===== src/rtl/spi_host_xfer.sv =====
// SPI mode-0 host: bytes in on a valid/ready port, shifted MSB first on sck/mosi,
// miso sampled on rising SCK; tx_last_i closes the CSB frame.
module spi_host_xfer #(
    parameter int HalfPeriod = 2,
    parameter int CsbIdle    = 4
) (
    input  logic       clk_i,
    input  logic       rst_ni,
    input  logic       tx_valid_i,
    output logic       tx_ready_o,
    input  logic [7:0] tx_data_i,
    input  logic       tx_last_i,
    output logic       rx_valid_o,
    output logic [7:0] rx_data_o,
    output logic       busy_o,
    output logic       spi_sck_o,
    output logic       spi_csb_o,
    output logic       spi_mosi_o,
    input  logic       spi_miso_i
);

    localparam int CntMax = (HalfPeriod > CsbIdle) ? HalfPeriod : CsbIdle;
    localparam int CntW   = $clog2(CntMax + 1);
    localparam logic [CntW-1:0] HalfLoad = CntW'(HalfPeriod - 1);
    localparam logic [CntW-1:0] IdleLoad = CntW'(CsbIdle - 1);

    typedef enum logic [2:0] {IDLE, SETUP, SHIFT, WAIT, HOLD, GAP} state_e;

    state_e          state;
    logic [CntW-1:0] cnt;
    logic [3:0]      bit_cnt;
    logic            last;
    logic [6:0]      tx_shift;
    logic [7:0]      rx_shift;
    logic            xfer;
    logic            half_done;
    logic            rise_ev;
    logic            fall_ev;

    assign tx_ready_o = (state == IDLE) || (state == WAIT);
    assign busy_o     = (state != IDLE);
    assign xfer       = tx_valid_i & tx_ready_o;
    assign half_done  = (state == SHIFT) && (cnt == '0);
    assign rise_ev    = half_done & ~spi_sck_o;
    assign fall_ev    = half_done & spi_sck_o;

    // Shift registers carry data only; a fresh byte always overwrites every bit before use.
    always_ff @(posedge clk_i) begin
        if (xfer) begin
            tx_shift <= tx_data_i[6:0];
        end else if (fall_ev) begin
            tx_shift <= {tx_shift[5:0], 1'b0};
        end
        if (rise_ev) begin
            rx_shift <= {rx_shift[6:0], spi_miso_i};
        end
    end

    always_ff @(posedge clk_i or negedge rst_ni) begin
        if (!rst_ni) begin
            state      <= IDLE;
            cnt        <= '0;
            bit_cnt    <= '0;
            last       <= 1'b0;
            spi_sck_o  <= 1'b0;
            spi_csb_o  <= 1'b1;
            spi_mosi_o <= 1'b0;
            rx_valid_o <= 1'b0;
            rx_data_o  <= '0;
        end else begin
            rx_valid_o <= 1'b0;
            case (state)
                IDLE: begin
                    if (xfer) begin
                        last       <= tx_last_i;
                        spi_csb_o  <= 1'b0;
                        spi_mosi_o <= tx_data_i[7];
                        cnt        <= HalfLoad;
                        state      <= SETUP;
                    end
                end
                SETUP: begin
                    if (cnt == '0) begin
                        cnt     <= HalfLoad;
                        bit_cnt <= '0;
                        state   <= SHIFT;
                    end else begin
                        cnt <= cnt - 1'b1;
                    end
                end
                SHIFT: begin
                    // Each byte is 16 half-periods starting low; the 16th ends on the 8th fall.
                    if (cnt == '0) begin
                        cnt     <= HalfLoad;
                        bit_cnt <= bit_cnt + 4'd1;
                        if (!spi_sck_o) begin
                            spi_sck_o <= 1'b1;
                        end else begin
                            spi_sck_o <= 1'b0;
                            if (bit_cnt == 4'd15) begin
                                rx_data_o  <= rx_shift;
                                rx_valid_o <= 1'b1;
                                state      <= last ? HOLD : WAIT;
                            end else begin
                                spi_mosi_o <= tx_shift[6];
                            end
                        end
                    end else begin
                        cnt <= cnt - 1'b1;
                    end
                end
                WAIT: begin
                    if (xfer) begin
                        last       <= tx_last_i;
                        spi_mosi_o <= tx_data_i[7];
                        cnt        <= HalfLoad;
                        bit_cnt    <= '0;
                        state      <= SHIFT;
                    end
                end
                HOLD: begin
                    if (cnt == '0) begin
                        spi_csb_o <= 1'b1;
                        cnt       <= IdleLoad;
                        state     <= GAP;
                    end else begin
                        cnt <= cnt - 1'b1;
                    end
                end
                GAP: begin
                    if (cnt == '0) begin
                        state <= IDLE;
                    end else begin
                        cnt <= cnt - 1'b1;
                    end
                end
                default: state <= IDLE;
            endcase
        end
    end

endmodule

===== config.mk =====
export PLATFORM = asap7
export DESIGN_NAME = spi_host_xfer
export DESIGN_NICKNAME = d
export VERILOG_FILES = /design/src/rtl/spi_host_xfer.sv
export SDC_FILE = /design/constraint.sdc
export NUM_CORES = 1
export LEC_CHECK = 0
export BUFFER_PORTS_ARGS = -buffer_cell BUFx2_ASAP7_75t_R
export CORE_ASPECT_RATIO = 2
export CORE_MARGIN = 2.5
export CORE_UTILIZATION = 42
export CORNER = WC
export CTS_CLUSTER_DIAMETER = 30
export DETAILED_ROUTE_END_ITERATION = 7
export PLACE_DENSITY = 0.68
export SETUP_SLACK_MARGIN = 5.0
export SLEW_MARGIN = 20
export SYNTH_ARGS = -nofsm -noshare
export SYNTH_HDL_FRONTEND = slang
export SYNTH_SLANG_ARGS = --single-unit

===== constraint.sdc =====
# times in ps, capacitances in fF
create_clock -name clk_i -period 360 [get_ports clk_i]
set_input_delay 36 -clock clk_i [delete_from_list [all_inputs] [get_ports clk_i]]
set_output_delay 36 -clock clk_i [all_outputs]
set_load 2 [all_outputs]

# == Yosys cells after proc, flatten, opt, wreduce, memory -nomap -nowiden ==
# Index checks and enable logic that the tools add are counted.
# word_totals
wordCells,87
register_bits,38
# op_classes
bitwise_logic,4
muxes,33
n_eq_ne,17
n_reduce_logical,20
addsub,2
# ops
op,count
two-way mux 3 bit,12
one-hot mux 3 bit (6 select lines),1
"!= test 2 bit, second input constant",8
two-way mux 7 bit,2
two-way mux 4 bit,3
one-hot mux 3 bit (4 select lines),1
one-hot mux 4 bit (3 select lines),1
two-way mux 1 bit,11
AND reduction 4 bit,2
AND reduction 8 bit,1
"equality test 3 x 2 -> 1 bit, second input constant",2
"equality test 3 bit, second input constant",2
logical NOT 3 bit,2
"!= test 2 x 1 -> 1 bit, second input constant",3
AND reduction 3 bit,2
nonzero test 2 bit,3
nonzero test 3 bit,2
AND reduction 5 bit,1
"adder 4 x 1 -> 4 bit, second input constant",1
"equality test 4 bit, second input constant",1
one-hot mux 1 bit (2 select lines),2
AND reduction 2 bit,2
nonzero test 4 bit,1
OR reduction 2 bit,2
other kinds (6),8

# == Depth between registers and ports, before layout ==
# Gate-level depths: netlist of the first run.
# logic_depth
word_depth,5
mapped_depth,7

# == Least setup slack after synthesis of the first run ==
# OpenSTA, ideal clock, no wires.
# synth_timing
path_type,reg-to-reg
start,register cnt[2]
end,register rx_data_o[6]
synth_period_minus_slack_ps,387.9
arrival_time_ps,353.8
path_slack_ps,-27.9
stages_incl_launch_ff,7
setup_time_ps,34.1
path_cell_list,DFFASRHQNx1 > NAND3x2 > OR4x1 > NOR2x2 > BUFx6f > NAND2x1 > OA21x2
# synth_via
elab_chain_cells,2
# synth_rtl
item,line_no,rtl
start: declaration,30,logic [CntW-1:0] cnt;
start signal: assignment,78,cnt <= HalfLoad;
start signal: assignment,84,cnt <= HalfLoad;
start signal: assignment,88,cnt <= cnt - 1'b1;
logical NOT 3 bit,93,if (cnt == '0) begin
AND reduction 4 bit (no source line),n/a,
end signal: assignment,101,rx_data_o <= rx_shift;
end: declaration,14,"output logic [7:0] rx_data_o,"
# No other way between the ends.
# A chain may end at the register's enable or synchronous reset.

# == Worst setup path after layout of the first run ==
# layout_timing
start,register state[0]
end,register rx_data_o[6]
# layout_via
elab_chain_cells,2
# layout_rtl
item,line_no,rtl
start: declaration,29,state_e state;
start signal: assignment,103,state <= last ? HOLD : WAIT;
equality test 3 x 2 -> 1 bit,72,case (state)
AND reduction 4 bit (no source line),n/a,
# No other way between the ends.

==> summary.md, run 1 <==
| Metric | Value |
|---|---|
| Status | `finished with violations` |
| Failing checks | `hold timing, setup timing` |
| Tot GR Track Use | `0.0406` |
| Syn Area/Cell | `0.145 um2` |
| Ports | `27` |
| Least-Margin Pin Slew | `roughly 160 ps` |
| DR vias | `between 2000 and 2500` |
| Max Cap Viol | `0` |
| Tcrit/Tclk final | `1.05` |
| # diodes | `0` |
| Fin. Hold Viols | `14` |
| Synth warn | `1` |
| Clock skew | `5.59 ps` |
| Row Count | `42` |
| DP Wirelength | `429 um` |
| Max-slew headroom | `0.505` |
| DRT Wirelength | `about 580 um` |
| Worst hold slack | `-2.19 ps` |
| Post-synthesis cell count | `about 200` |
| WS Path Type | `flip-flop to flip-flop` |
| Hold Crit Class | `primary input to async pin` |
| H-tree depth | `2` |
| Synthesized area | `between 20 and 30 um2` |
| Die Wd | `10.8 um` |
| Clk buf depth | `2` |
| WL/cell | `~1.5 um` |
| Clock sinks | `38` |
| Setup crit start kind | `flip-flop` |
| Design Area, Final | `39.7 um2` |
| Sequential area share after synthesis | `0.460` |
| Number of port buffers | `26` |
| # fillers | `roughly 360` |
| Reg2reg path depth | `6` |
| Largest net degree at the start of global routing | `24` |
| Final setup fails | `22` |
| Place WS | `-16.1 ps` |
| Synth top area cells | `DFFASRHQNx1 (31%), DFFHQNx1 (15%), OA21x2 (5.4%), AOI21x1 (5.3%), NAND2x1 (4.9%)` |
| RD Place Congestion | `about 0.50` |
| Area of the core | `65.5 um2` |
| #FFs+latches synth | `38` |
| Clock Latency Late Sink | `between 80 and 90 ps` |
| First-pass GRT wire length | `between 900 and 1000 um` |
| Max Slew Vio Count | `0` |
| Final Worst Setup Slack | `-18.5 ps` |
| Critical-path maximum fanout | `5` |
| Clk pin slew, worst setup/hold paths | `36 ps` |
| Crit path DAT | `about 430 ps` |
| DR vias/cell | `5.32` |
| Die Footprint | `around 180 um2` |
| Area Overhead vs Synth | `39.3%` |
| Worst vdd ir | `slightly above 10000 uV` |
| Sequential Area | `roughly 13 um2` |
| Synth top area share | `0.306` |
| Root Buffer | `BUFx4` |
| Vias in the first global route | `~2000` |
| Drt drc | `0` |
| Final #Nets | `a little over 300` |
| Synth area leader | `DFFASRHQNx1` |
| Main synth FF type | `DFFASRHQNx1` |
| RSZ-0062 raised after global routing | `yes` |
| Die height | `~17 um` |
| Pleak | `436 nW` |
| Max Clk Rate | `2640 MHz` |
| Clock period minus final worst setup slack | `between 300 and 400 ps` |
| CTS Buf Count | `5` |
| Layout cell share with drive strength beyond 1 | `0.461` |
| Multi-input combinational cell area | `between 10 and 15 um2` |
| Fraction of registers with async set or reset after synthesis | `0.605` |
| Number of library cell types mapped by synthesis | `33` |
| Initial Utilization | `0.435` |
| WP data required | `414 ps` |
| Placed Area | `~35 um2` |
| Detailed Routing Iterations Pass 1 | `4` |
| R2r setup slk | `-19 ps` |
| Gr ovfl total | `0` |
| Top cells by count, synth | `DFFASRHQNx1 (23), INVx1 (23), NAND2x1 (16), DFFHQNx1 (15), OA21x2 (15)` |
| Initial DRC Count | `12` |
| Power Density | `15200 nW/um2` |
| Power after layout | `around 0.60 mW` |
| Antenna-violating nets left | `0` |
| Crit path capture type | `flip-flop` |
| CTS tree | `done` |
==> where the power goes <==
part,internal [mW],total [mW],switching (mW)
Sequential,0.140,0.169,0.0290
Clock,0.0287,0.0618,0.0330
Combinational,0.203,0.372,0.169
==> final timing paths <==
| kind | start | end |
|---|---|---|
| setup / recovery | state[0] | rx_data_o[6] |
| hold / removal | rst_ni | cnt[1] |
| setup reg to reg | state[0] | rx_data_o[6] |
| hold reg to reg | rx_shift[7] | rx_shift[7] |
| max in group asynchronous | rst_ni | spi_csb_o |
| min in group clk_i | tx_last_i | last |
==> kinds of logic (layout without fill, tap and decap cells) <==
kind of cell	count (synthesis)	after routing	share of synthesized area
xor+xnor	3	3	0.0169
simple gates	62	65	0.217
compound gates	57	57	0.225
buf+inv	35	107	0.0798
flops	38	38	0.460
other cells	1	23	0.00154
==> metrics by stage <==
step	utilization	std cells	TNS [ps]
global route	0.605	377	-577
floorplan	-	218	-197
CTS	0.586	372	-331
global placement	0.536	345	-177
finish	0.605	377	-282
detailed placement	0.536	345	-210
==> layer usage <==
layer	vias up	global-route usage	wire, um	part of all wire
M1	822	-	-	-
M2	1105	0.0681	179	0.31
M3	64	0.0884	317	0.55
M4	16	0.0214	54	0.093
M5	0	0.0185	28	0.048
M6	0	0	0	0
M7	-	0	0	0
==> critical path: stages (launching register included) <==
cell,delay (ps)
DFFASRHQNx1,106
BUFx3,43
NAND2x2,16
OR4x2,84
BUFx3,39
NOR2x2,25
OA21x2,38
==> final cells by class <==
| type | instances | area share |
|---|---|---|
| Timing Repair Buffer | 75 | 0.167 |
| Clock buffer | 6 | 0.0173 |
| Clock inverter | 2 | 0.00368 |
| Tie cell | 23 | 0.0254 |
| Inverter | 24 | 0.0268 |
| Sequential cell | 38 | 0.330 |
| Multi-Input combinational cell | 125 | 0.368 |
| Tap cell | 84 | 0.0617 |
==> layout by cell type, fill, tap and decap left out, drive strengths merged <==
cell	instances
DFFHQN	15
AND2	11
AOI211	3
AND5	1
AO221	5
NAND3	2
AND3	3
NAND2	16
OA21	15
OR3	4
TIEHI	23
AO22	1
OR4	5
XOR2	1
OAI22	1
AND4	2
DFFASRHQN	23
AO21	14
NOR2	17
INV	26
OA22	1
BUF	81
XNOR2	2
OR2	4
AOI21	13
AO32	1
OAI21	3
==> state kept, by name, indices dropped and copies added, names as in the netlist <==
name / flops
spi_csb_o: 1
cnt: 3
bit_cnt: 4
spi_mosi_o: 1
rx_shift: 8
rx_data_o: 8
rx_valid_o: 1
spi_sck_o: 1
last: 1
state: 3
tx_shift: 7
==> what timing repair did <==
item / 4_1_cts / 5_1_grt
hold endpoints to repair: 31 / 0
pin swaps: 12 / 13
gates resized for setup: 27 / 17
gates cloned: 2 / 1
setup buffers: 7 / 5
setup endpoints to repair: 32 / 31
hold buffers: 10 / 0
(Power assumes the default switching activity.)
==> run 2, diff against run 1 <==
- ABC_AREA: unset -> 1
- PLACE_DENSITY: 0.68 -> 0.67
- SKIP_LAST_GASP: unset -> 1
==> run 2 against run 1 <==
Compared with the run above: clock-buffer cell count is 2 higher; synthesized cell count grew 19%; largest cell class unchanged; combinational power rose by 4%; utilization shrank 0.90 points; the run ends with setup timing unresolved; register-to-register slack lost 12 ps; critical path depth grew 2; non-clock buffer count is 22 higher; design area up 12%.
==> summary.md, run 2 <==
| Metric | Value |
|---|---|
| Most common cell after layout, fill and taps aside | `BUFx2` |
| #FFs+latches synth | `38 (unchanged)` |
| Least-Margin Pin Slew | `152 ps (-6.27 ps)` |
| RD Place Congestion | `0.523 (+4.6%)` |
| Most frequent cells in the layout | `BUFx2 (71), OAI21x1 (41), NAND2x1 (33), INVx1 (32)` |
| Worst hold slack | `6.10 ps (+8.28 ps)` |
| Crit path DAT | `439 ps (+6 ps)` |
| Power after layout | `0.621 mW (+2.9%)` |
| Routed length on M4 | `37 um (-31%)` |
| CTS Buf Count | `5 (unchanged)` |
| Crit path capture type | `flip-flop` |
| Die height | `17.4 um (+4.7%)` |
| Max Clk Rate | `2560 MHz (-3.0%)` |
| Worst path max stage delay | `107 ps (about the same)` |
| Status | `finished with violations` |
| Final setup fails | `36 (+64%)` |
| DR vias/cell | `5.24 (-1.6%)` |
| Synth top area share | `0.269 (-0.0370)` |
| # diodes | `0 (unchanged)` |
| Initial Utilization | `0.433 (-0.00146)` |
| WL/cell | `1.55 um (+0.83%)` |
| Area Overhead vs Synth | `37.7%` |
| Drt drc | `0 (unchanged)` |
| Hold Crit Class | `primary input to flip-flop` |
| Tot GR Track Use | `0.0451 (+0.00444)` |
| Fin. Hold Viols | `0 (-14)` |
| Clk pin slew, worst setup/hold paths | `37 ps (about the same)` |
| Power Density | `13900 nW/um2 (-8.5%)` |
| Syn Area/Cell | `0.139 um2 (-4.7%)` |
| Vias in the first global route | `2331 (+16%)` |
| Max-slew headroom | `0.525 (+0.0196)` |
| Top cells by count, synth | `OAI21x1 (41), NAND2x1 (35), INVx1 (33), DFFASRHQNx1 (23), NOR2x1 (18)` |
| Clock period minus final worst setup slack | `390 ps (+11.8 ps)` |
| Slowest CP cell | `DFFASRHQNx1` |
| Row Count | `45 (+7.1%)` |
| Comb pwr share | `0.624 (+0.007)` |
| Worst path cell trace | `BUFx6f, BUFx12f, INVx8, AND3x4, NAND2x2, OR3x1, BUFx3, OAI21x1` |
| Setup crit start kind | `flip-flop` |
| R2r setup slk | `-30 ps (-12 ps)` |
| Max Cap Viol | `0 (unchanged)` |
| DR vias | `2320 (+16%)` |
| Regs by FF count | `rx_data_o: 8 flops, rx_shift: 8 flops, tx_shift: 7 flops` |
| Sequential area share after synthesis | `0.404 (-0.0556)` |
| Largest net degree at the start of global routing | `22 (-8.3%)` |
| Final Worst Setup Slack | `-30.3 ps (-11.8 ps)` |
| Worst vdd ir | `3380 uV (-67%)` |
| Layout cell share with drive strength beyond 1 | `0.391 (-0.0698)` |
| WP data required | `409 ps (-5 ps)` |
| CTS tree | `done` |
| Critical-path maximum fanout | `4 (-1)` |
| Clock Latency Late Sink | `82 ps (about the same)` |
| Gr ovfl total | `0 (unchanged)` |
| Detailed Routing Iterations Pass 1 | `2 (-2)` |
| Failing checks | `setup timing` |
| # fillers | `446 (+26%)` |
| Sequential fraction of design power | `0.263 (-0.018)` |
| Number of library cell types mapped by synthesis | `29 (-12%)` |
| Fraction of registers with async set or reset after synthesis | `0.605 (unchanged)` |
| Final #Nets | `365 (+20%)` |
| RSZ-0062 raised after global routing | `yes` |
| Clk buf depth | `2 (unchanged)` |
| Synth top area cells | `DFFASRHQNx1 (27%), OAI21x1 (15%), DFFHQNx1 (13%), NAND2x1 (9.4%), NOR2x1 (4.9%)` |
| DR WL M3 | `412 um (+30%)` |
| Initial DRC Count | `22 (+10)` |
| Wire length on M2 | `206 um (+15%)` |
| Synth area leader | `DFFASRHQNx1` |
| Max Slew Vio Count | `0 (unchanged)` |
| Pleak | `489 nW (+12%)` |
| DRT Wirelength | `686 um (+18%)` |
| Ports | `27 (unchanged)` |
| Tcrit/Tclk final | `1.08 (+0.0327)` |
| H-tree depth | `2 (unchanged)` |
| DP Wirelength | `550 um (+28%)` |
| Area of the core | `74.8 um2 (+14%)` |
| Post-layout util | `0.596 (-0.00898)` |
| Die Footprint | `195 um2 (+8.4%)` |
| Clock power frac | `0.113 (+0.011)` |
| Clock skew | `6.55 ps (+0.958 ps)` |
| Synthesized area | `32.4 um2 (+14%)` |
| Synth warn | `1 (unchanged)` |
| Post-synthesis cell count | `234 (+19%)` |
| Die Wd | `11.2 um (+3.6%)` |
| Antenna-violating nets left | `0 (unchanged)` |
| Root Buffer | `BUFx4` |
| Cell with the most instances after synthesis | `OAI21x1` |
| Net Sw Power | `0.262 mW (+14%)` |
| Clock sinks | `38 (unchanged)` |
| WS Path Type | `flip-flop to flip-flop` |
| Sw frac | `0.422 (+0.0394)` |
| Main synth FF type | `DFFASRHQNx1` |
| First-pass GRT wire length | `1100 um (+19%)` |
| Number of port buffers | `26 (unchanged)` |
| Internal power | `0.358 mW (-3.6%)` |
[run 2: worst max-delay path, delay by kind of cell, from the launching register on]
| kind | cells | cell delay [ps] |
|---|---|---|
| DFF | 1 | 107 |
| AOI/OAI and AO/OA | 1 | 19 |
| and+or+nand+nor | 3 | 112 |
| buffers and inverters | 4 | 118 |
[run 2: final timing paths]
kind | start | end | cells after the start
max | state[1] | rx_data_o[7] | 8
min | tx_data_i[1] | tx_shift[1] | 4
max reg2reg | state[1] | rx_data_o[7] | 8
min reg2reg | rx_shift[2] | rx_data_o[2] | 1
max in group asynchronous | rst_ni | bit_cnt[3] | 4
min in group asynchronous | rst_ni | spi_mosi_o | 3
[run 2: routing by layer]
metal  part of all wire  GRT usage
M5                0.042     0.0201
M2                 0.30     0.0696
M3                 0.60      0.111
M7                    0          0
M6                    0          0
M4                0.054     0.0144
[run 2: power groups by stage]
stage	sequential (mW)	clock, mW	combinational [mW]
floorplan	0.164	0	0.255
global placement	0.167	0	0.333
detailed placement	0.168	0	0.335
CTS	0.164	0.0716	0.371
global route	0.165	0.0745	0.407
finish	0.163	0.0703	0.387
[run 2: kinds of logic (layout without fill, tap and decap cells)]
family | count (synthesis) | in the layout | share of synthesized area
and+or+nand+nor | 81 | 81 | 0.251
AOI/OAI and AO/OA | 67 | 67 | 0.238
buffers and inverters | 44 | 141 | 0.0918
DFF | 38 | 38 | 0.404
xor gates and xnor gates | 3 | 3 | 0.0148
other | 1 | 23 | 0.00135
[run 2: area by class of cell]
class	instances	area, um2	share of cell area
clock buffers	8	0.962	0.0216
inverters	36	1.74	0.0389
multi-input cells	151	16.9	0.379
flip-flops and latches	38	13.1	0.293
repair buffers	97	8.28	0.186
well taps	90	2.62	0.0588
tie cells	23	1.01	0.0225
[run 2: what timing repair did]
item | in CTS | in global routing
setup endpoints to repair | 39 | 41
pin swaps | 12 | 4
hold endpoints to repair | 32 | 0
setup buffers | 7 | 6
hold buffers | 13 | 0
cloned | 1 | 0
resized for setup | 25 | 6
[run 2: per-stage QoR]
| stage | instance area [um2] | TNS (ps) | cells | setup WS [ps] |
|---|---|---|---|---|
| 6_report | 44.6 | -663 | 443 | -30.3 |
| 5_1_grt | 44.6 | -1077 | 443 | -38.9 |
| 4_1_cts | 44.0 | -656 | 437 | -31.4 |
| 3_5_place_dp | 40.4 | -383 | 409 | -20.3 |
| 3_3_place_gp | 40.4 | -228 | 409 | -13.3 |
| 2_1_floorplan | 33.3 | -475 | 256 | -36.2 |
==> run 3, diff against run 2 <==
- PLACE_DENSITY: 0.67 -> 0.65
- clock period: 360 -> 410 ps (I/O delays scaled with it)
==> run 3 against run 2 <==
Compared with the run above: the run now ends clean; design area is 9.6% lower; sequential share of layout area is 3.1 points higher; critical path depth is 1 lower; die area stayed put; fmax is 0.89% lower; critical endpoint is now cnt[0]; largest cell class unchanged; highest routed layer unchanged.
==> summary.md, run 3 (same netlist as run 2, synthesis figures left out) <==
| Metric | Value |
|---|---|
| Status | `finished, final reports clean` |
| Clock power frac | `0.143 (+0.030)` |
| Final setup fails | `0 (-100%)` |
| WP data required | `485 ps (+76 ps)` |
| Clock period minus final worst setup slack | `394 ps (+3.52 ps)` |
| Crit path capture type | `flip-flop` |
| Layout cell share with drive strength beyond 1 | `0.297 (-0.0938)` |
| # diodes | `0 (unchanged)` |
| Max Slew Vio Count | `0 (unchanged)` |
| CTS tree | `done` |
| DR vias | `2153 (-7.2%)` |
| Routed length on M4 | `49 um (+32%)` |
| Detailed Routing Iterations Pass 1 | `3 (+1)` |
| Clock sinks | `38 (unchanged)` |
| Setup crit start kind | `flip-flop` |
| Final #Nets | `325 (-11%)` |
| Ports | `27 (unchanged)` |
| CTS Buf Count | `5 (unchanged)` |
| # fillers | `443 (-0.67%)` |
| RSZ-0062 raised after global routing | `yes` |
| DR WL M3 | `388 um (-5.8%)` |
| DP Wirelength | `535 um (-2.8%)` |
| DR vias/cell | `5.34 (+2.0%)` |
| Crit path DAT | `468 ps (+29 ps)` |
| Worst vdd ir | `2390 uV (-29%)` |
| Most frequent cells in the layout | `BUFx2 (52), OAI21x1 (41), NAND2x1 (34), INVx1 (33)` |
| Net Sw Power | `0.212 mW (-19%)` |
| Clk pin slew, worst setup/hold paths | `36 ps (about the same)` |
| Regs by FF count | `rx_data_o: 8 flops, rx_shift: 8 flops, tx_shift: 7 flops` |
| Pleak | `408 nW (-16%)` |
| Antenna-violating nets left | `0 (unchanged)` |
| Sequential fraction of design power | `0.298 (+0.035)` |
| DRT Wirelength | `656 um (-4.4%)` |
| Critical-path maximum fanout | `6 (+2)` |
| Fin. Hold Viols | `0 (unchanged)` |
| Least-Margin Pin Slew | `166 ps (+13.7 ps)` |
| Clk buf depth | `2 (unchanged)` |
| Placed Area | `38.0 um2 (-6.0%)` |
| Final TNS setup | `0 ps (+663 ps)` |
| Place WS | `-15.5 ps (+4.76 ps)` |
| First-pass GRT wire length | `1060 um (-3.6%)` |
| Most common cell after layout, fill and taps aside | `BUFx2` |
| Die height | `17.4 um (unchanged)` |
| Die Footprint | `195 um2 (unchanged)` |
| Row Count | `45 (unchanged)` |
| Final Worst Setup Slack | `16.2 ps (+46.5 ps)` |
| Area of the core | `74.8 um2 (unchanged)` |
| Max-slew headroom | `0.482 (-0.0429)` |
| Initial DRC Count | `16 (-27%)` |
| Wire length on M2 | `198 um (-3.9%)` |
| Max Clk Rate | `2540 MHz (-0.89%)` |
| Number of port buffers | `26 (unchanged)` |
| Comb pwr share | `0.559 (-0.065)` |
| WL/cell | `1.63 um (+5.1%)` |
| CP startpoint | `state[0]` |
| Die Wd | `11.2 um (unchanged)` |
| Gr ovfl total | `0 (unchanged)` |
| Clock Latency Late Sink | `81 ps (about the same)` |
| Root Buffer | `BUFx4` |
| Drt drc | `0 (unchanged)` |
| Sw frac | `0.441 (+0.0185)` |
| Max Cap Viol | `0 (unchanged)` |
| Design Area, Final | `40.3 um2 (-9.6%)` |
| Power Density | `11900 nW/um2 (-14%)` |
| Largest net degree at the start of global routing | `24 (+9.1%)` |
| Tcrit/Tclk final | `0.960 (-0.124)` |
| H-tree depth | `2 (unchanged)` |
| Area Overhead vs Synth | `24.4%` |
| Initial Utilization | `0.433 (unchanged)` |
| Internal power | `0.269 mW (-25%)` |
| Hold Crit Class | `primary input to async pin` |
| Vias in the first global route | `2132 (-8.5%)` |
| Tot GR Track Use | `0.0433 (-0.00180)` |
| WS Path Type | `flip-flop to flip-flop` |
| Clock skew | `5.22 ps (-1.32 ps)` |
| RD Place Congestion | `0.521 (-0.38%)` |
| R2R Path Start | `state[0]` |
run 3: cell count changes in the layout (fill, tap and decap cells not counted), sizes merged:
cell and delta:
BUF -40
run 3: final cells by class:
cell class                      instances  area [um2]  share of cell area
Inverter                               36        1.71              0.0423
Clock buffer                            8        1.09              0.0271
Timing Repair Buffer                   57        4.43               0.110
Tie cell                               23        1.01              0.0249
Tap cell                               90        2.62              0.0651
Sequential cell                        38        13.1               0.325
Multi-Input combinational cell        151        16.4               0.406
run 3: worst max-delay path, cell delays in order (launching register included):
cell and delay (ps):
DFFASRHQNx1 125, BUFx2 57, NAND2x1 48, AND2x2 45, OA21x2 41, NOR2x1 24
INVx1 28, OAI21x1 18
run 3: path summary, 6_finish.rpt:
kind	slack (ps)	end	cells after the start
worst max-delay path	16	cnt[0]	7
worst min-delay path	5	rx_data_o[7]	2
worst max register to register	16	cnt[0]	7
worst min register to register	76	rx_data_o[2]	1
max in group asynchronous	324	spi_csb_o	2
min in group clk_i	10	tx_shift[0]	3
run 3: metrics by stage:
step           power [mW]  hold slack, ps   util  std cells
2_1_floorplan       0.368           -1.84      -        256
3_3_place_gp        0.403            76.0  0.508        381
3_5_place_dp        0.405            76.5  0.508        381
4_1_cts             0.482            5.49  0.537        402
5_1_grt             0.502            6.02  0.539        403
6_report            0.481            5.02  0.539        403
run 3: layer usage:
| layer | global-route usage | vias up | part of all wire |
|---|---|---|---|
| M1 | - | 877 | - |
| M2 | 0.0711 | 1191 | 0.30 |
| M3 | 0.102 | 67 | 0.59 |
| M4 | 0.0189 | 18 | 0.075 |
| M5 | 0.0154 | 0 | 0.030 |
| M6 | 0 | 0 | 0 |
| M7 | 0 | - | 0 |
run 3: what timing repair did:
action,CTS,global route
setup buffers,3,1
resized for setup,1,3
pin swaps,1,1
setup endpoints to repair,18,11
endpoints found under the hold margin,31,0
hold buffers,10,0
run 3: power by group through the flow:
stage,Clock [mW],Sequential (mW),Combinational (mW)
6_report,0.0687,0.144,0.269
3_5_place_dp,0,0.147,0.257
5_1_grt,0.0723,0.145,0.284
4_1_cts,0.0698,0.143,0.269
3_3_place_gp,0,0.147,0.256
2_1_floorplan,0,0.144,0.224
